## src/rtl/alloc_pkg.sv

```systemverilog
// Shared definitions for the card-list block allocator.
// Contents: FSM state encoding, header used-bit index helper, the NULL block
// address, and block-index <-> base-address helpers.
// Related build option: ALLOC_NEXT_FIT_EN (consumed by block_allocator).
package alloc_pkg;

  typedef enum logic [2:0] {
    ST_IDLE  = 3'd0,
    ST_ISSUE = 3'd1,
    ST_WAIT  = 3'd2,
    ST_CHECK = 3'd3,
    ST_WRITE = 3'd4,
    ST_DONE  = 3'd5
  } state_t;

  // Block 0 doubles as the list terminator, so its base address is NULL.
  localparam int unsigned NULL_ADDR = 0;

  // The used flag lives in the MSB of a block's first (header) word.
  function automatic int unsigned hdr_used_bit(input int unsigned data_w);
    return data_w - 1;
  endfunction

  function automatic int unsigned block_base(input int unsigned idx,
                                             input int unsigned block_words);
    return idx * block_words;
  endfunction

  function automatic int unsigned block_index(input int unsigned addr,
                                              input int unsigned block_words);
    return addr / block_words;
  endfunction

endpackage

```

## src/rtl/alloc_block_ptr.sv

```systemverilog
// Block-index scan pointer for the allocator.
// Ports:
//   clock, reset  clock / asynchronous active-high reset (index -> 1, count -> 0)
//   restart       load index 1 (first block after NULL)
//   clear_cnt     zero the checked-candidate count
//   inc           advance index (wrapping NUM_BLOCKS-1 -> 1) and bump the count
//   idx_nxt       index value after this cycle's load/increment (combinational)
//   last          the current candidate is the final one of a full scan
module alloc_block_ptr #(
  parameter int NUM_BLOCKS = 32,
  parameter int IDX_W      = 5
) (
  input  logic             clock,
  input  logic             reset,
  input  logic             restart,
  input  logic             clear_cnt,
  input  logic             inc,
  output logic [IDX_W-1:0] idx_nxt,
  output logic             last
);

  logic [IDX_W-1:0] idx;
  logic [IDX_W-1:0] cnt;
  logic [IDX_W-1:0] idx_wrap;

  // Block 0 is the NULL block, so wrapping lands on 1, never 0.
  assign idx_wrap = (idx == IDX_W'(NUM_BLOCKS - 1)) ? IDX_W'(1) : idx + IDX_W'(1);

  always_comb begin
    idx_nxt = idx;
    if (restart)  idx_nxt = IDX_W'(1);
    else if (inc) idx_nxt = idx_wrap;
  end

  // cnt = candidates already rejected in this scan; the scan has
  // NUM_BLOCKS-1 candidates, so the last one is seen at NUM_BLOCKS-2.
  assign last = (cnt == IDX_W'(NUM_BLOCKS - 2));

  always_ff @(posedge clock or posedge reset) begin
    if (reset) begin
      idx <= IDX_W'(1);
      cnt <= '0;
    end else begin
      idx <= idx_nxt;
      if (clear_cnt) cnt <= '0;
      else if (inc)  cnt <= cnt + IDX_W'(1);
    end
  end

endmodule

```

## src/rtl/block_allocator.sv

```systemverilog
// Allocator/free engine for the card-list RAM; owns the RAM port while busy.
// ALLOC scans block headers for one with the used MSB clear, sets it and
// returns the block base address. FREE clears the used bit of a block.
// Build option: ALLOC_NEXT_FIT_EN -> next-fit scan (start after the last
// allocation); undefined -> first-fit (every scan starts at block 1).
// Ports:
//   clock, reset          clock / asynchronous active-high reset
//   alloc_req, free_req   1-cycle request pulses, sampled only in IDLE
//   free_addr             base address of the block to free
//   busy, done            operation in flight / 1-cycle completion pulse
//   alloc_ok, err         result flags, valid with done
//   out_address           last allocated base address
//   ram_address/data/wren registered RAM port; ram_q read data (2-cycle read)
//   fsm_state             current FSM state for debug/observation
// Handshake: a request is accepted when it is seen in IDLE; busy rises the
// next cycle and stays high through the done pulse; requests arriving while
// busy are dropped. FREE wins when both requests arrive together.
module block_allocator
  import alloc_pkg::*;
#(
  parameter int ADDR_W      = 10,
  parameter int DATA_W      = 32,
  parameter int BLOCK_WORDS = 32
) (
  input  logic              clock,
  input  logic              reset,
  input  logic              alloc_req,
  input  logic              free_req,
  input  logic [ADDR_W-1:0] free_addr,
  output logic              busy,
  output logic              done,
  output logic              alloc_ok,
  output logic              err,
  output logic [ADDR_W-1:0] out_address,
  output logic [ADDR_W-1:0] ram_address,
  output logic [DATA_W-1:0] ram_data,
  output logic              ram_wren,
  input  logic [DATA_W-1:0] ram_q,
  output state_t            fsm_state
);

  localparam int NUM_BLOCKS = (2 ** ADDR_W) / BLOCK_WORDS;
  localparam int IDX_W      = $clog2(NUM_BLOCKS);
  localparam int USED_BIT   = int'(hdr_used_bit(DATA_W));
  localparam logic [ADDR_W-1:0] OFF_MASK = ADDR_W'(BLOCK_WORDS - 1);
  localparam logic [DATA_W-1:0] HDR_SET  = DATA_W'(1) << USED_BIT;
`ifdef ALLOC_NEXT_FIT_EN
  localparam bit NEXT_FIT = 1'b1;
`else
  localparam bit NEXT_FIT = 1'b0;
`endif

  state_t           state, state_nxt;
  logic             is_free;
  logic             bad_free;
  logic             free_bad_now;
  logic             ptr_restart, ptr_clear, ptr_inc, ptr_last;
  logic [IDX_W-1:0] ptr_nxt;
  logic [ADDR_W-1:0] cand_base;
  logic             unused_q;

  assign fsm_state    = state;
  assign unused_q     = ^ram_q[USED_BIT-1:0];
  assign free_bad_now = (free_addr == ADDR_W'(NULL_ADDR)) || ((free_addr & OFF_MASK) != '0);
  assign cand_base    = ADDR_W'(block_base(32'(ptr_nxt), BLOCK_WORDS));

  alloc_block_ptr #(.NUM_BLOCKS(NUM_BLOCKS), .IDX_W(IDX_W)) u_ptr (
    .clock     (clock),
    .reset     (reset),
    .restart   (ptr_restart),
    .clear_cnt (ptr_clear),
    .inc       (ptr_inc),
    .idx_nxt   (ptr_nxt),
    .last      (ptr_last)
  );

  always_comb begin
    state_nxt   = state;
    ptr_restart = 1'b0;
    ptr_clear   = 1'b0;
    ptr_inc     = 1'b0;
    unique case (state)
      ST_IDLE: begin
        if (free_req) begin
          state_nxt = ST_WRITE;
        end else if (alloc_req) begin
          state_nxt   = ST_ISSUE;
          ptr_clear   = 1'b1;
          ptr_restart = !NEXT_FIT;
        end
      end
      ST_ISSUE: state_nxt = ST_WAIT;
      ST_WAIT:  state_nxt = ST_CHECK;
      ST_CHECK: begin
        if (!ram_q[USED_BIT]) begin
          state_nxt = ST_WRITE;
        end else begin
          // Advance even on the final candidate: in next-fit this returns
          // the pointer to where the failed scan began.
          ptr_inc   = 1'b1;
          state_nxt = ptr_last ? ST_DONE : ST_ISSUE;
        end
      end
      ST_WRITE: begin
        state_nxt = ST_DONE;
        ptr_inc   = NEXT_FIT && !is_free;
      end
      ST_DONE:  state_nxt = ST_IDLE;
      default:  state_nxt = ST_IDLE;
    endcase
  end

  // RAM-port and status registers are loaded on the edge that enters the
  // state they belong to, so the read address is on the port for the whole
  // ISSUE/WAIT window and write enable covers exactly the WRITE cycle.
  always_ff @(posedge clock or posedge reset) begin
    if (reset) begin
      state       <= ST_IDLE;
      is_free     <= 1'b0;
      bad_free    <= 1'b0;
      busy        <= 1'b0;
      done        <= 1'b0;
      alloc_ok    <= 1'b0;
      err         <= 1'b0;
      out_address <= '0;
      ram_address <= '0;
      ram_data    <= '0;
      ram_wren    <= 1'b0;
    end else begin
      state    <= state_nxt;
      busy     <= (state_nxt != ST_IDLE);
      done     <= (state_nxt == ST_DONE);
      alloc_ok <= 1'b0;
      err      <= 1'b0;
      ram_wren <= 1'b0;
      unique case (state)
        ST_IDLE: begin
          if (free_req) begin
            is_free     <= 1'b1;
            bad_free    <= free_bad_now;
            ram_address <= free_addr;
            ram_data    <= '0;
            ram_wren    <= !free_bad_now;
          end else if (alloc_req) begin
            is_free     <= 1'b0;
            bad_free    <= 1'b0;
            ram_address <= cand_base;
          end
        end
        ST_CHECK: begin
          if (!ram_q[USED_BIT]) begin
            ram_data <= HDR_SET;
            ram_wren <= 1'b1;
          end else if (!ptr_last) begin
            ram_address <= cand_base;
          end
        end
        ST_WRITE: begin
          // Results are published only once the header write has completed,
          // so a reset during WRITE leaves nothing reported as allocated.
          if (!is_free) out_address <= ram_address;
          alloc_ok <= !is_free;
          err      <= is_free && bad_free;
        end
        default: ;
      endcase
    end
  end

endmodule
```

## config.mk

```make
export PLATFORM = ihp-sg13g2
export DESIGN_NAME = block_allocator
export DESIGN_NICKNAME = d
export VERILOG_FILES = /design/src/rtl/alloc_pkg.sv /design/src/rtl/alloc_block_ptr.sv /design/src/rtl/block_allocator.sv
export SDC_FILE = /design/constraint.sdc
export NUM_CORES = 1
export LEC_CHECK = 0
export BUFFER_PORTS_ARGS = -buffer_cell sg13g2_buf_2
export CAP_MARGIN = 40
export CORE_MARGIN = 20
export CORE_UTILIZATION = 48
export CTS_CLUSTER_SIZE = 8
export DETAILED_ROUTE_END_ITERATION = 7
export MAX_ROUTING_LAYER = Metal4
export PLACE_DENSITY = 0.92
export SLEW_MARGIN = 20
export SYNTH_ARGS = -nofsm -noshare
export SYNTH_HDL_FRONTEND = slang
export SYNTH_SLANG_ARGS = --single-unit
```

## constraint.sdc

```tcl
create_clock -name clock -period 1.8 [get_ports clock]
set_input_delay 0.36 -clock clock [delete_from_list [all_inputs] [get_ports clock]]
set_output_delay 0.36 -clock clock [all_outputs]
set_load 0.05 [all_outputs]
```

==> results of run 1 <==
[cell usage in the layout, fill, tap and decap left out, types with 2 or more instances in the layout]
master | Yosys | final
mux2_1 | 8 | 8
xor2_1 | 5 | 5
nor3_1 | 5 | 5
nand2b_1 | 6 | 6
nand3b_1 | 3 | 3
buf_1 | 33 | 13
a21oi_1 | 5 | 5
nand2_1 | 24 | 24
o21ai_1 | 16 | 16
buf_4 | 2 | 9
nand3_1 | 5 | 5
dfrbpq_1 | 41 | 41
tielo | 1 | 31
inv_1 | 9 | 16
and2_1 | 3 | 3
nor2b_1 | 3 | 3
nor2_2 | 3 | 3
nor2_1 | 12 | 12
buf_2 | 4 | 45
or2_1 | 3 | 3
a22oi_1 | 6 | 6
nand4_1 | 2 | 2
xnor2_1 | 5 | 5
[flip-flops by register name, summed over array words and instances (netlist names)]
| signal | cells |
|---|---|
| alloc_ok | 1 |
| bad_free | 1 |
| busy | 1 |
| done | 1 |
| err | 1 |
| fsm_state | 3 |
| is_free | 1 |
| out_address | 10 |
| ram_address | 10 |
| ram_data | 1 |
| ram_wren | 1 |
| u_ptr.cnt | 5 |
| u_ptr.idx | 5 |
[stage by stage]
| stage | setup slack, ns | std cells |
|---|---|---|
| final | 0.5129 | 275 |
| after global routing | 0.3943 | 275 |
| after CTS | 0.4949 | 275 |
| after detailed placement | 0.4939 | 259 |
| after global placement | 0.4962 | 259 |
| after floorplan | 0.5178 | 240 |
[routing by layer]
layer | share of wire, % | track usage (%) | wire, um | vias up
Metal2 | 56 | 16.29 | 3730 | 604
Metal5 | 0 | - | 0 | -
Metal1 | - | - | - | 795
Metal3 | 42 | 8.330 | 2791 | 28
Metal4 | 2.3 | 0 | 152 | 0
[cell type report]
type                       instances  area, um2
inverter                           9      48.99
tie                               31      225.0
timing repair buffer              58      502.6
sequential                        41       2009
multi-input combinational        120       1207
clock buffer                       9      130.6
clock inverter                     7      38.10
fill                             381       2985
[kinds of logic after synthesis]
kind of cell | count (synthesis) | synth area share [%]
DFF | 41 | 56.17
other | 1 | 0.2030
and+or+nand+nor | 73 | 17.71
xor gates and xnor gates | 10 | 4.059
buffers and inverters | 48 | 9.894
muxes | 8 | 4.059
AOI/OAI and AO/OA | 29 | 7.909
[final timing paths]
| path | startpoint | to | slack (ns) | cells past startpoint |
|---|---|---|---|---|
| max | fsm_state[1] | ram_address[5] | 0.51 | 6 |
| min | out_address[8] | out_address[8] | 0.30 | 2 |
| max reg2reg | fsm_state[1] | ram_address[5] | 0.51 | 6 |
| min reg2reg | out_address[8] | out_address[8] | 0.30 | 2 |
| max in group asynchronous | reset | done | 0.88 | 4 |
| min in group asynchronous | reset | ram_address[9] | 0.48 | 2 |
[worst register-to-register path, stage by stage, from the launching register on]
cell and delay, ns:
dfrbpq_1 0.29, nand3b_1 0.18, nor2_2 0.16, a22oi_1 0.18, buf_1 0.17, nand2b_1 0.11
o21ai_1 0.07
[power breakdown]
group	internal [uW]	switching (uW)	total, uW
combinational	360	806	1170
clock	195	208	404
sequential	1690	148	1830
==> tab_implementation.tex, run 1 <==
\begin{tabular}{lr}
\hline
Metric & Value \\
\hline
\multicolumn{2}{l}{\textbf{Setup path}} \\
CP Data Required Time & 1.90 ns \\
Category of the worst setup path launch point & register \\
Top Family by Delay on Critical Path & simple AND/OR/NAND/NOR gates \\
Slowest-stage cell, CP & dfrbpq\_1 \\
Sort of element at the end of the critical path & register \\
Critical Path AT & 1.38 ns \\
Longest individual stage delay on the worst path & 0.29 ns \\
Total buffers and inverters traversed by the critical path & 1 \\
Sequence of cells on the critical path & nand3b\_1, nor2\_2, a22oi\_1, buf\_1, nand2b\_1, o21ai\_1 \\
Critical path class & register to register \\
Critical path fanouts, max & 8 \\
\multicolumn{2}{l}{\textbf{Clock network}} \\
CTS max path bufs & 2 \\
Number of buffers created by CTS & 9 \\
Clock-pin slew on the worst setup and hold paths & 0.05 ns \\
Latest clock arrival within the worst-skew pair & 0.22 ns \\
Max H-tree Level & 3 \\
Post-cts gate resize count & 0 \\
\# Post-CTS Setup Buffers & 0 \\
Master cell of the clock root buffer & buf\_4 \\
Cts-stage hold buffer count & 0 \\
Clock tree from TritonCTS & done \\
Total clock sinks & 41 \\
\multicolumn{2}{l}{\textbf{Synth}} \\
List of most frequent post-synthesis cells & dfrbpq\_1 (41), buf\_1 (33), nand2\_1 (24), o21ai\_1 (16), nor2\_1 (12) \\
Synth top area cells & dfrbpq\_1 (56\%), buf\_1 (6.7\%), nand2\_1 (4.9\%) \\
Synth warn & 1 \\
Share of synthesized area occupied by flip-flops and latches & 56.17\% \\
Cell Area, Synth & 3576 um2 \\
Synthesized netlist cell count & 210 \\
Most used flip-flop cell after synthesis & dfrbpq\_1 \\
Cell with the most instances after synthesis & dfrbpq\_1 \\
Top-area cell type share of the netlist area & 56.17\% \\
Syn avg cell area & 17.03 um2 \\
Cell type contributing the most total cell area after synthesis & dfrbpq\_1 \\
Number of flip-flops and latches in the synthesized netlist & 41 \\
Unique cell type count in the Yosys netlist & 29 \\
\multicolumn{2}{l}{\textbf{Timing}} \\
Max Clock Skew & 0.004885 ns \\
Time the worst path needs with I/O delays and setup & 1.287 ns \\
Number of failing hold endpoints at the final stage & 0 \\
Number of max-fanout violations in the final report & 0 \\
Hold slack & 0.2961 ns \\
Fmax & 777.0 MHz \\
Normalized max-slew margin & 90.92\% \\
Worst-Margin Slew & 0.2278 ns \\
Sum Neg Setup Slack & 0 ns \\
\# setup viols final & 0 \\
Part of the cycle the worst path needs & 71.50\% \\
Setup repair after global routing missed its margin & no \\
Final Slew Violations & 0 \\
\multicolumn{2}{l}{\textbf{Pwr}} \\
Total power divided by cell area & 818.1 nW/um2 \\
Worst vdd rail ir drop & 6443 uV \\
Total power & 3404 uW \\
Static leakage & 0.2088 uW \\
\multicolumn{2}{l}{\textbf{Die}} \\
Area of the core & 7145 um2 \\
Cell Rows & 22 \\
Number of well-tap cells placed & 0 \\
Effective utilization at floorplan & 50.05\% \\
Die Span Y & 126.3 um \\
Area of the die & 15960 um2 \\
Number of top-level pins & 106 \\
Overall die width & 126.3 um \\
\multicolumn{2}{l}{\textbf{Finish}} \\
Proportion of layout cells with a drive suffix above 1 & 20.73\% \\
Layout overhead on the synthesized area & 16.34\% \\
Number of diodes & 0 \\
NumNets Final & 316 \\
Post-layout utilization of the core & 58.23\% \\
Final cell area excluding filler cells & 4160 um2 \\
\multicolumn{2}{l}{\textbf{GRT}} \\
Pin count of the biggest net entering global routing & 9 \\
Number of global-route vias before repair & 1465 \\
Global-route wire length before repair & 10.06 mm \\
Overall overflow remaining after global route & 0 \\
GR Util All Layers & 8.218\% \\
Antenna violations before repair & 0 \\
\multicolumn{2}{l}{\textbf{Routing}} \\
Detailed-route wire length per cell & 24.27 um \\
Overall via count from detail\_route & 1427 \\
Number of remaining DRC errors & 0 \\
Post-detailed-route count of antenna-violating nets & 0 \\
Ratio of routed vias to standard cells & 5.189 \\
Number of DRC markers after the initial detailed-route iteration & 50 \\
Total Routed Length & 6.674 mm \\
Length of the first detailed-routing pass in iterations & 4 \\
\multicolumn{2}{l}{\textbf{Placed design}} \\
Final weighted congestion of routability-driven global placement & 0.6917 \\
Area post-placement & 3992 um2 \\
HPWL after detailed placement & 5.438 mm \\
Total of buffers placed on input and output ports & 43 \\
\multicolumn{2}{l}{\textbf{Run}} \\
Max-cap violations & 0 \\
\multicolumn{2}{l}{\textbf{Run status}} \\
Run status & completed \\
\multicolumn{2}{l}{\textbf{Min path}} \\
Kind of path behind the tightest hold check & register to register \\
\hline
\end{tabular}
Power figures use the tool's default switching activity.
==> run 2: changes to the inputs <==
ABC_AREA = 1   (was not set)
CORE_UTILIZATION = 43   (was 48)
PLACE_DENSITY = 0.88   (was 0.92)
clock period = 1.1 ns   (was 1.8 ns; I/O delays follow)
==> run 2 against run 1 <==
  * Fmax increased by 22%
  * Non-clock buffer count grew 12
  * Total power is 81% higher
  * Clock skew barely moved
  * Cell area up 8.2%
  * Via count is 13% higher
  * Worst setup slack got worse by 0.47 ns
  * Sequential power grew 68%
  * Count of clock-buffer cells in the layout did not move
  * Critical path type unchanged
  * Critical endpoint is now ram_address[9]
==> tab_implementation.tex, run 2 <==
\begin{tabular}{lr}
\hline
Metric & Value \\
\hline
\multicolumn{2}{l}{\textbf{Setup path}} \\
Critical Path AT & 1.17 ns (-0.21 ns) \\
Sort of element at the end of the critical path & register \\
Longest individual stage delay on the worst path & 0.21 ns (-0.08 ns) \\
Slowest-stage cell, CP & dfrbpq\_2 \\
Total buffers and inverters traversed by the critical path & 2 (+1) \\
Number of cells on the worst reg-to-reg path & 9 (+3) \\
Most used cell, CP & nand2\_2 \\
Number of stages on the worst setup path & 9 (+3) \\
Top Family by Delay on Critical Path & simple AND/OR/NAND/NOR gates \\
Sequence of cells on the critical path & nand2\_2, buf\_2, nor2\_2, nand3\_1, nor2b\_2, or2\_1, buf\_8, nand2\_2, nand2\_2 \\
Critical path class & register to register \\
Critical path fanouts, max & 7 (-1) \\
Category of the worst setup path launch point & register \\
CP Data Required Time & 1.21 ns (-0.69 ns) \\
\multicolumn{2}{l}{\textbf{Routing}} \\
Length of the first detailed-routing pass in iterations & 4 (unchanged) \\
Routed length on Metal4 & 262 um (+72\%) \\
Ratio of routed vias to standard cells & 5.180 (-0.17\%) \\
Detailed-route wire length per cell & 22.93 um (-5.5\%) \\
Number of DRC markers after the initial detailed-route iteration & 124 (+150\%) \\
Number of remaining DRC errors & 0 (unchanged) \\
Routed Metal2 length & 3.916 mm (+5.0\%) \\
Routed length on Metal3 & 2.952 mm (+5.8\%) \\
Overall via count from detail\_route & 1611 (+13\%) \\
Total Routed Length & 7.131 mm (+6.8\%) \\
Post-detailed-route count of antenna-violating nets & 0 (unchanged) \\
\multicolumn{2}{l}{\textbf{GRT}} \\
GR Util All Layers & 7.962\% (-0.26 points) \\
Pin count of the biggest net entering global routing & 9 (unchanged) \\
Overall overflow remaining after global route & 0 (unchanged) \\
Global-route wire length before repair & 10.69 mm (+6.3\%) \\
Antenna violations before repair & 0 (unchanged) \\
Number of global-route vias before repair & 1705 (+16\%) \\
\multicolumn{2}{l}{\textbf{Finish}} \\
Post-layout utilization of the core & 56.50\% (-1.7 points) \\
Number of diodes & 0 (unchanged) \\
Most frequent cells in the layout & buf\_2 (47), dfrbpq\_1 (38), tielo (31) \\
Layout overhead on the synthesized area & 24.04\% \\
Non-filler instance count after layout & 311 (+13\%) \\
Most common library cell in the layout ignoring fill and taps & buf\_2 \\
Largest regs & out\_address (10), ram\_address (10) \\
NumNets Final & 352 (+11\%) \\
Proportion of layout cells with a drive suffix above 1 & 30.87\% (+10 points) \\
\multicolumn{2}{l}{\textbf{Synth}} \\
Cell with the most instances after synthesis & nand2\_1 \\
Area fraction in compound gates after synthesis & 3.348\% (-4.6 points) \\
Synth top area cells & dfrbpq\_1 (55\%), nand2\_1 (9.2\%), buf\_1 (6.4\%) \\
Dominant combinational cell family by area after synthesis & simple AND/OR/NAND/NOR gates \\
Share of cell area taken by muxes after synthesis & 4.998\% (+0.94 points) \\
Number of flip-flops and latches in the synthesized netlist & 41 (unchanged) \\
Post-synthesis share of cell area spent on xor and xnor gates & 0.3998\% (-3.7 points) \\
Cell type contributing the most total cell area after synthesis & dfrbpq\_1 \\
Share of synthesized area occupied by flip-flops and latches & 55.32\% (-0.85 points) \\
Top-area cell type share of the netlist area & 55.32\% (-0.85 points) \\
Most used flip-flop cell after synthesis & dfrbpq\_1 \\
Synth warn & 1 (unchanged) \\
Cell Area, Synth & 3631 um2 (+1.5\%) \\
Post-synthesis simple-gate area fraction & 23.84\% (+6.1 points) \\
List of most frequent post-synthesis cells & nand2\_1 (46), dfrbpq\_1 (41), buf\_1 (32), inv\_1 (24), nor2\_1 (20) \\
Synthesized netlist cell count & 230 (+9.5\%) \\
Syn avg cell area & 15.79 um2 (-7.3\%) \\
Unique cell type count in the Yosys netlist & 27 (-6.9\%) \\
\multicolumn{2}{l}{\textbf{Die}} \\
Overall die width & 131.9 um (+4.4\%) \\
Number of well-tap cells placed & 0 (unchanged) \\
Area of the core & 7971 um2 (+12\%) \\
Area of the die & 17390 um2 (+9.0\%) \\
Cell Rows & 23 (+4.5\%) \\
Die Span Y & 131.9 um (+4.4\%) \\
Effective utilization at floorplan & 45.55\% (-4.5 points) \\
Number of top-level pins & 106 (unchanged) \\
\multicolumn{2}{l}{\textbf{Timing}} \\
Hold slack & 0.1738 ns (-0.1223 ns) \\
Worst-Margin Slew & 0.2244 ns (-0.003366 ns) \\
Number of max-fanout violations in the final report & 0 (unchanged) \\
Sum Neg Setup Slack & 0 ns (unchanged) \\
Part of the cycle the worst path needs & 96.14\% (+25 points) \\
Max Clock Skew & 0.005160 ns (+0.0002752 ns) \\
Time the worst path needs with I/O delays and setup & 1.058 ns (-0.2295 ns) \\
Fmax & 945.6 MHz (+22\%) \\
Final Slew Violations & 0 (unchanged) \\
Setup repair after global routing missed its margin & yes \\
Number of failing hold endpoints at the final stage & 0 (unchanged) \\
Normalized max-slew margin & 91.05\% (+0.13 points) \\
\# setup viols final & 0 (unchanged) \\
\multicolumn{2}{l}{\textbf{Clock network}} \\
CTS max path bufs & 2 (unchanged) \\
Master cell of the clock root buffer & buf\_4 \\
Latest clock arrival within the worst-skew pair & 0.23 ns (about the same) \\
Total clock sinks & 41 (unchanged) \\
Number of buffers created by CTS & 9 (unchanged) \\
Max H-tree Level & 3 (unchanged) \\
Clock tree from TritonCTS & done \\
Clock-pin slew on the worst setup and hold paths & 0.04 ns (about the same) \\
\multicolumn{2}{l}{\textbf{Min path}} \\
Kind of path behind the tightest hold check & input pin to register \\
Hold Path Cell Cnt & 3 (+1) \\
\multicolumn{2}{l}{\textbf{Run status}} \\
Run status & completed \\
\multicolumn{2}{l}{\textbf{Pwr}} \\
Worst vdd rail ir drop & 10840 uV (+68\%) \\
Total power & 6149 uW (+81\%) \\
Static leakage & 0.2445 uW (+17\%) \\
Total power divided by cell area & 1365 nW/um2 (+67\%) \\
\multicolumn{2}{l}{\textbf{Placed design}} \\
HPWL after detailed placement & 5.475 mm (+0.69\%) \\
Total of buffers placed on input and output ports & 43 (unchanged) \\
Final weighted congestion of routability-driven global placement & 0.6615 (-4.4\%) \\
Count of placed standard cells including taps & 287 (+11\%) \\
\multicolumn{2}{l}{\textbf{Run}} \\
Max-cap violations & 0 (unchanged) \\
\hline
\end{tabular}
==> run 2: logic make-up after synthesis <==
group,count (synthesis)
simple gates,105
buf+inv,59
flops,41
compound gates,13
mux,10
xor+xnor,1
other cells,1
==> run 2: path summary, 6_finish.rpt <==
path / from / endpoint / slack [ns]
min in group asynchronous: reset / ram_address[5] / 0.25
min reg2reg: bad_free / err / 0.29
max reg2reg: fsm_state[0] / ram_address[9] / 0.04
max in group asynchronous: reset / out_address[6] / 0.55
max: fsm_state[0] / ram_address[9] / 0.04
min: free_addr[4] / ram_address[4] / 0.17
==> run 2: report_power, final <==
group          internal [uW]  switching [uW]  total (uW)
registers               2860             225        3080
logic                    837            1580        2420
clock network            319             333         652
total                   4010            2140        6150
==> run 2: through the flow <==
stage | worst slack, ns | cell area [um2]
after detailed placement | -0.09524 | 4128
after floorplan | -0.04316 | 3856
after global routing | -0.04685 | 4503
after global placement | -0.01442 | 4128
final | 0.04246 | 4503
after CTS | 0.004526 | 4345
==> run 2: tightest hold or removal path, cell delays in order <==
cell	delay [ns]
buf_2	0.06
nand2_1	0.04
o21ai_1	0.05
==> run 2: repair_timing <==
action	in CTS	in global routing
setup buffers	5	3
hold buffers	0	0
gates resized for setup	3	29
pin swaps	1	10
endpoints found under the setup margin	6	28
==> run 2: layer usage <==
layer / GRT usage [%] / share of wire (%) / vias to the layer above
Metal3: 8.770 / 41 / 54
Metal4: 0.1350 / 3.7 / 0
Metal5: - / 0 / -
Metal2: 14.71 / 55 / 697
Metal1: - / - / 860
==> run 2: area by class of cell <==
cell class              instances  area, um2
multi-input cells             129       1266
fillers                       426       3467
flip-flops and latches         41       2014
repair buffers                 70      691.3
clock inverters                 7      38.10
clock buffers                   9      130.6
tie cells                      31      225.0
inverters                      24      137.9
==> run 3: changes to the inputs <==
CORE_UTILIZATION = 40   (was 43)
PLACE_DENSITY = 0.83   (was 0.88)
==> run 3 against run 2 <==
  * Critical path depth unchanged
  * Total power fell by 2.4%
  * Combinational power shrank 5%
  * Global-route usage is 0.63 points lower
  * Via count is 2.7% lower
  * Die area increased by 5.2%
  * Count of clock-buffer cells in the layout unchanged
  * Fmax down 0.76%
  * Clock skew about the same
  * Cell count increased by 1.6%
  * Sequential power is essentially flat
  * Routed wire length shrank 4.1%
  * Critical path type unchanged
  * Highest routed layer unchanged
==> tab_implementation.tex, run 3 (synthesized netlist as in run 2, its figures left out) <==
\begin{tabular}{lr}
\hline
Metric & Value \\
\hline
\multicolumn{2}{l}{\textbf{Run status}} \\
Run status & completed \\
\multicolumn{2}{l}{\textbf{Clock network}} \\
Clock-pin slew on the worst setup and hold paths & 0.04 ns (about the same) \\
Max H-tree Level & 3 (unchanged) \\
Clock tree from TritonCTS & done \\
CTS max path bufs & 2 (unchanged) \\
Number of buffers created by CTS & 9 (unchanged) \\
Latest clock arrival within the worst-skew pair & 0.22 ns (about the same) \\
Master cell of the clock root buffer & buf\_4 \\
Cts-stage hold buffer count & 0 (unchanged) \\
Total clock sinks & 41 (unchanged) \\
\multicolumn{2}{l}{\textbf{Finish}} \\
Largest regs & out\_address (10), ram\_address (10) \\
Most frequent cells in the layout & buf\_2 (49), nand2\_1 (42), dfrbpq\_1 (38) \\
Most common library cell in the layout ignoring fill and taps & buf\_2 \\
Non-filler instance count after layout & 316 (+1.6\%) \\
Layout overhead on the synthesized area & 22.84\% \\
FF+latch area & 2014 um2 (unchanged) \\
Fillers & 492 (+15\%) \\
Total area of multi-input combinational cells & 1223 um2 (-3.4\%) \\
NumNets Final & 357 (+1.4\%) \\
Number of diodes & 0 (unchanged) \\
Proportion of layout cells with a drive suffix above 1 & 25.63\% (-5.2 points) \\
\multicolumn{2}{l}{\textbf{Timing}} \\
Number of failing hold endpoints at the final stage & 0 (unchanged) \\
Setup repair after global routing missed its margin & yes \\
Worst-Margin Slew & 0.2241 ns (-0.0003169 ns) \\
Time the worst path needs with I/O delays and setup & 1.066 ns (+0.008088 ns) \\
Part of the cycle the worst path needs & 96.88\% (+0.74 points) \\
\# setup viols final & 0 (unchanged) \\
Sum Neg Setup Slack & 0 ns (unchanged) \\
Normalized max-slew margin & 91.06\% (about the same) \\
Final Slew Violations & 0 (unchanged) \\
Fmax & 938.4 MHz (-0.76\%) \\
Hold slack & 0.1747 ns (+0.0008780 ns) \\
Max Clock Skew & 0.004905 ns (-0.0002551 ns) \\
Crit path setup slack, layout & 0.03437 ns (-0.008088 ns) \\
Number of max-fanout violations in the final report & 0 (unchanged) \\
\multicolumn{2}{l}{\textbf{Routing}} \\
Total Routed Length & 6.837 mm (-4.1\%) \\
Overall via count from detail\_route & 1567 (-2.7\%) \\
Number of remaining DRC errors & 0 (unchanged) \\
Number of DRC markers after the initial detailed-route iteration & 64 (-48\%) \\
Ratio of routed vias to standard cells & 4.959 (-4.3\%) \\
Length of the first detailed-routing pass in iterations & 4 (unchanged) \\
Detailed-route wire length per cell & 21.64 um (-5.6\%) \\
Post-detailed-route count of antenna-violating nets & 0 (unchanged) \\
\multicolumn{2}{l}{\textbf{Setup path}} \\
Critical Path AT & 1.17 ns (about the same) \\
Critical path class & register to register \\
Reg-to-reg critical path startpoint & fsm\_state[0] \\
Critical path fanouts, max & 8 (+1) \\
Category of the worst setup path launch point & register \\
Worst flop-to-flop path endpoint & ram\_address[7] \\
Sort of element at the end of the critical path & register \\
CP Data Required Time & 1.21 ns (about the same) \\
Number of cells on the worst reg-to-reg path & 9 (unchanged) \\
Critical Path Start & fsm\_state[0] \\
Worst R2R Setup Slack & 0.03 ns (about the same) \\
\multicolumn{2}{l}{\textbf{Pwr}} \\
Worst vdd rail ir drop & 12540 uV (+16\%) \\
Static leakage & 0.2836 uW (+16\%) \\
Total power divided by cell area & 1346 nW/um2 (-1.4\%) \\
\multicolumn{2}{l}{\textbf{Placed design}} \\
Post-Place Setup Slack & 0.02248 ns (+0.1177 ns) \\
Count of placed standard cells including taps & 298 (+3.8\%) \\
Total of buffers placed on input and output ports & 43 (unchanged) \\
HPWL after detailed placement & 5.575 mm (+1.8\%) \\
Final weighted congestion of routability-driven global placement & 0.6682 (+1.0\%) \\
\multicolumn{2}{l}{\textbf{GRT}} \\
Number of global-route vias before repair & 1591 (-6.7\%) \\
GR Util All Layers & 7.327\% (-0.63 points) \\
Antenna violations before repair & 0 (unchanged) \\
Overall overflow remaining after global route & 0 (unchanged) \\
Pin count of the biggest net entering global routing & 9 (unchanged) \\
Global-route wire length before repair & 10.17 mm (-4.9\%) \\
\multicolumn{2}{l}{\textbf{Die}} \\
Effective utilization at floorplan & 42.11\% (-3.4 points) \\
Overall die width & 135.3 um (+2.6\%) \\
Cell Rows & 24 (+4.3\%) \\
Area of the core & 8622 um2 (+8.2\%) \\
Die Span Y & 135.3 um (+2.6\%) \\
Area of the die & 18300 um2 (+5.2\%) \\
Number of well-tap cells placed & 0 (unchanged) \\
Number of top-level pins & 106 (unchanged) \\
\multicolumn{2}{l}{\textbf{Min path}} \\
Kind of path behind the tightest hold check & input pin to register \\
Hold Path Cell Cnt & 3 (unchanged) \\
Min-Delay Endpoint & ram\_address[3] \\
Startpoint of the tightest hold check path & free\_addr[3] \\
\multicolumn{2}{l}{\textbf{Run}} \\
Max-cap violations & 0 (unchanged) \\
\hline
\end{tabular}
run 3: cell count changes in the layout (fill, tap and decap cells not counted), moves of 3 or more:
cell / change
nand2_1: +12
inv_2: -3
buf_8: -3
inv_1: +3
nand2_2: -12
buf_1: +4
run 3: worst max-delay path, stage by stage (launching register included):
cell	delay, ns
dfrbpq_2	0.21
nand2_2	0.08
nor2_1	0.10
inv_1	0.07
nand2_1	0.11
buf_8	0.11
nor2_1	0.03
nor3_1	0.11
nand2_1	0.09
nand2_1	0.04
run 3: area by class of cell:
type                    count  area share [%]
flip-flops and latches     41           45.16
inverters                  24           2.970
multi-input cells         129           27.42
tie cells                  31           5.045
repair buffers             75           15.62
clock buffers               9           2.929
clock inverters             7          0.8544
run 3: worst max-delay path by stage:
stage	end	slack (ns)
after floorplan	ram_address[0]	-0.04
after global placement	ram_address[5]	0.06
after detailed placement	ram_address[9]	0.02
after CTS	ram_address[9]	0.01
after global routing	ram_address[7]	-0.06
final	ram_address[7]	0.03
run 3: report_power, final:
part | switching (uW) | internal (uW)
clock network | 335 | 319
registers | 200 | 2860
logic | 1500 | 790
total | 2040 | 3960
run 3: repair_timing:
item                       in CTS  in global routing
setup buffers                   0                  2
setup endpoints to repair       0                 24
hold endpoints to repair        0                  0
resized for setup               0                 13
run 3: layer usage:
metal	up-vias	routed length, um	track usage [%]
Metal3	28	3081	8.521
Metal1	869	-	-
Metal5	-	0	-
Metal2	670	3576	13.08
Metal4	0	179	0
run 3: per-stage QoR:
| step | cell area, um2 | utilization, % | power, uW |
|---|---|---|---|
| 6_report | 4460 | 51.73 | 6004 |
| 4_1_cts | 4398 | 51.01 | 5999 |
| 2_1_floorplan | 3856 | - | 4731 |
| 5_1_grt | 4460 | 51.73 | 6300 |
| 3_5_place_dp | 4229 | 49.05 | 5340 |
| 3_3_place_gp | 4229 | 49.05 | 5281 |
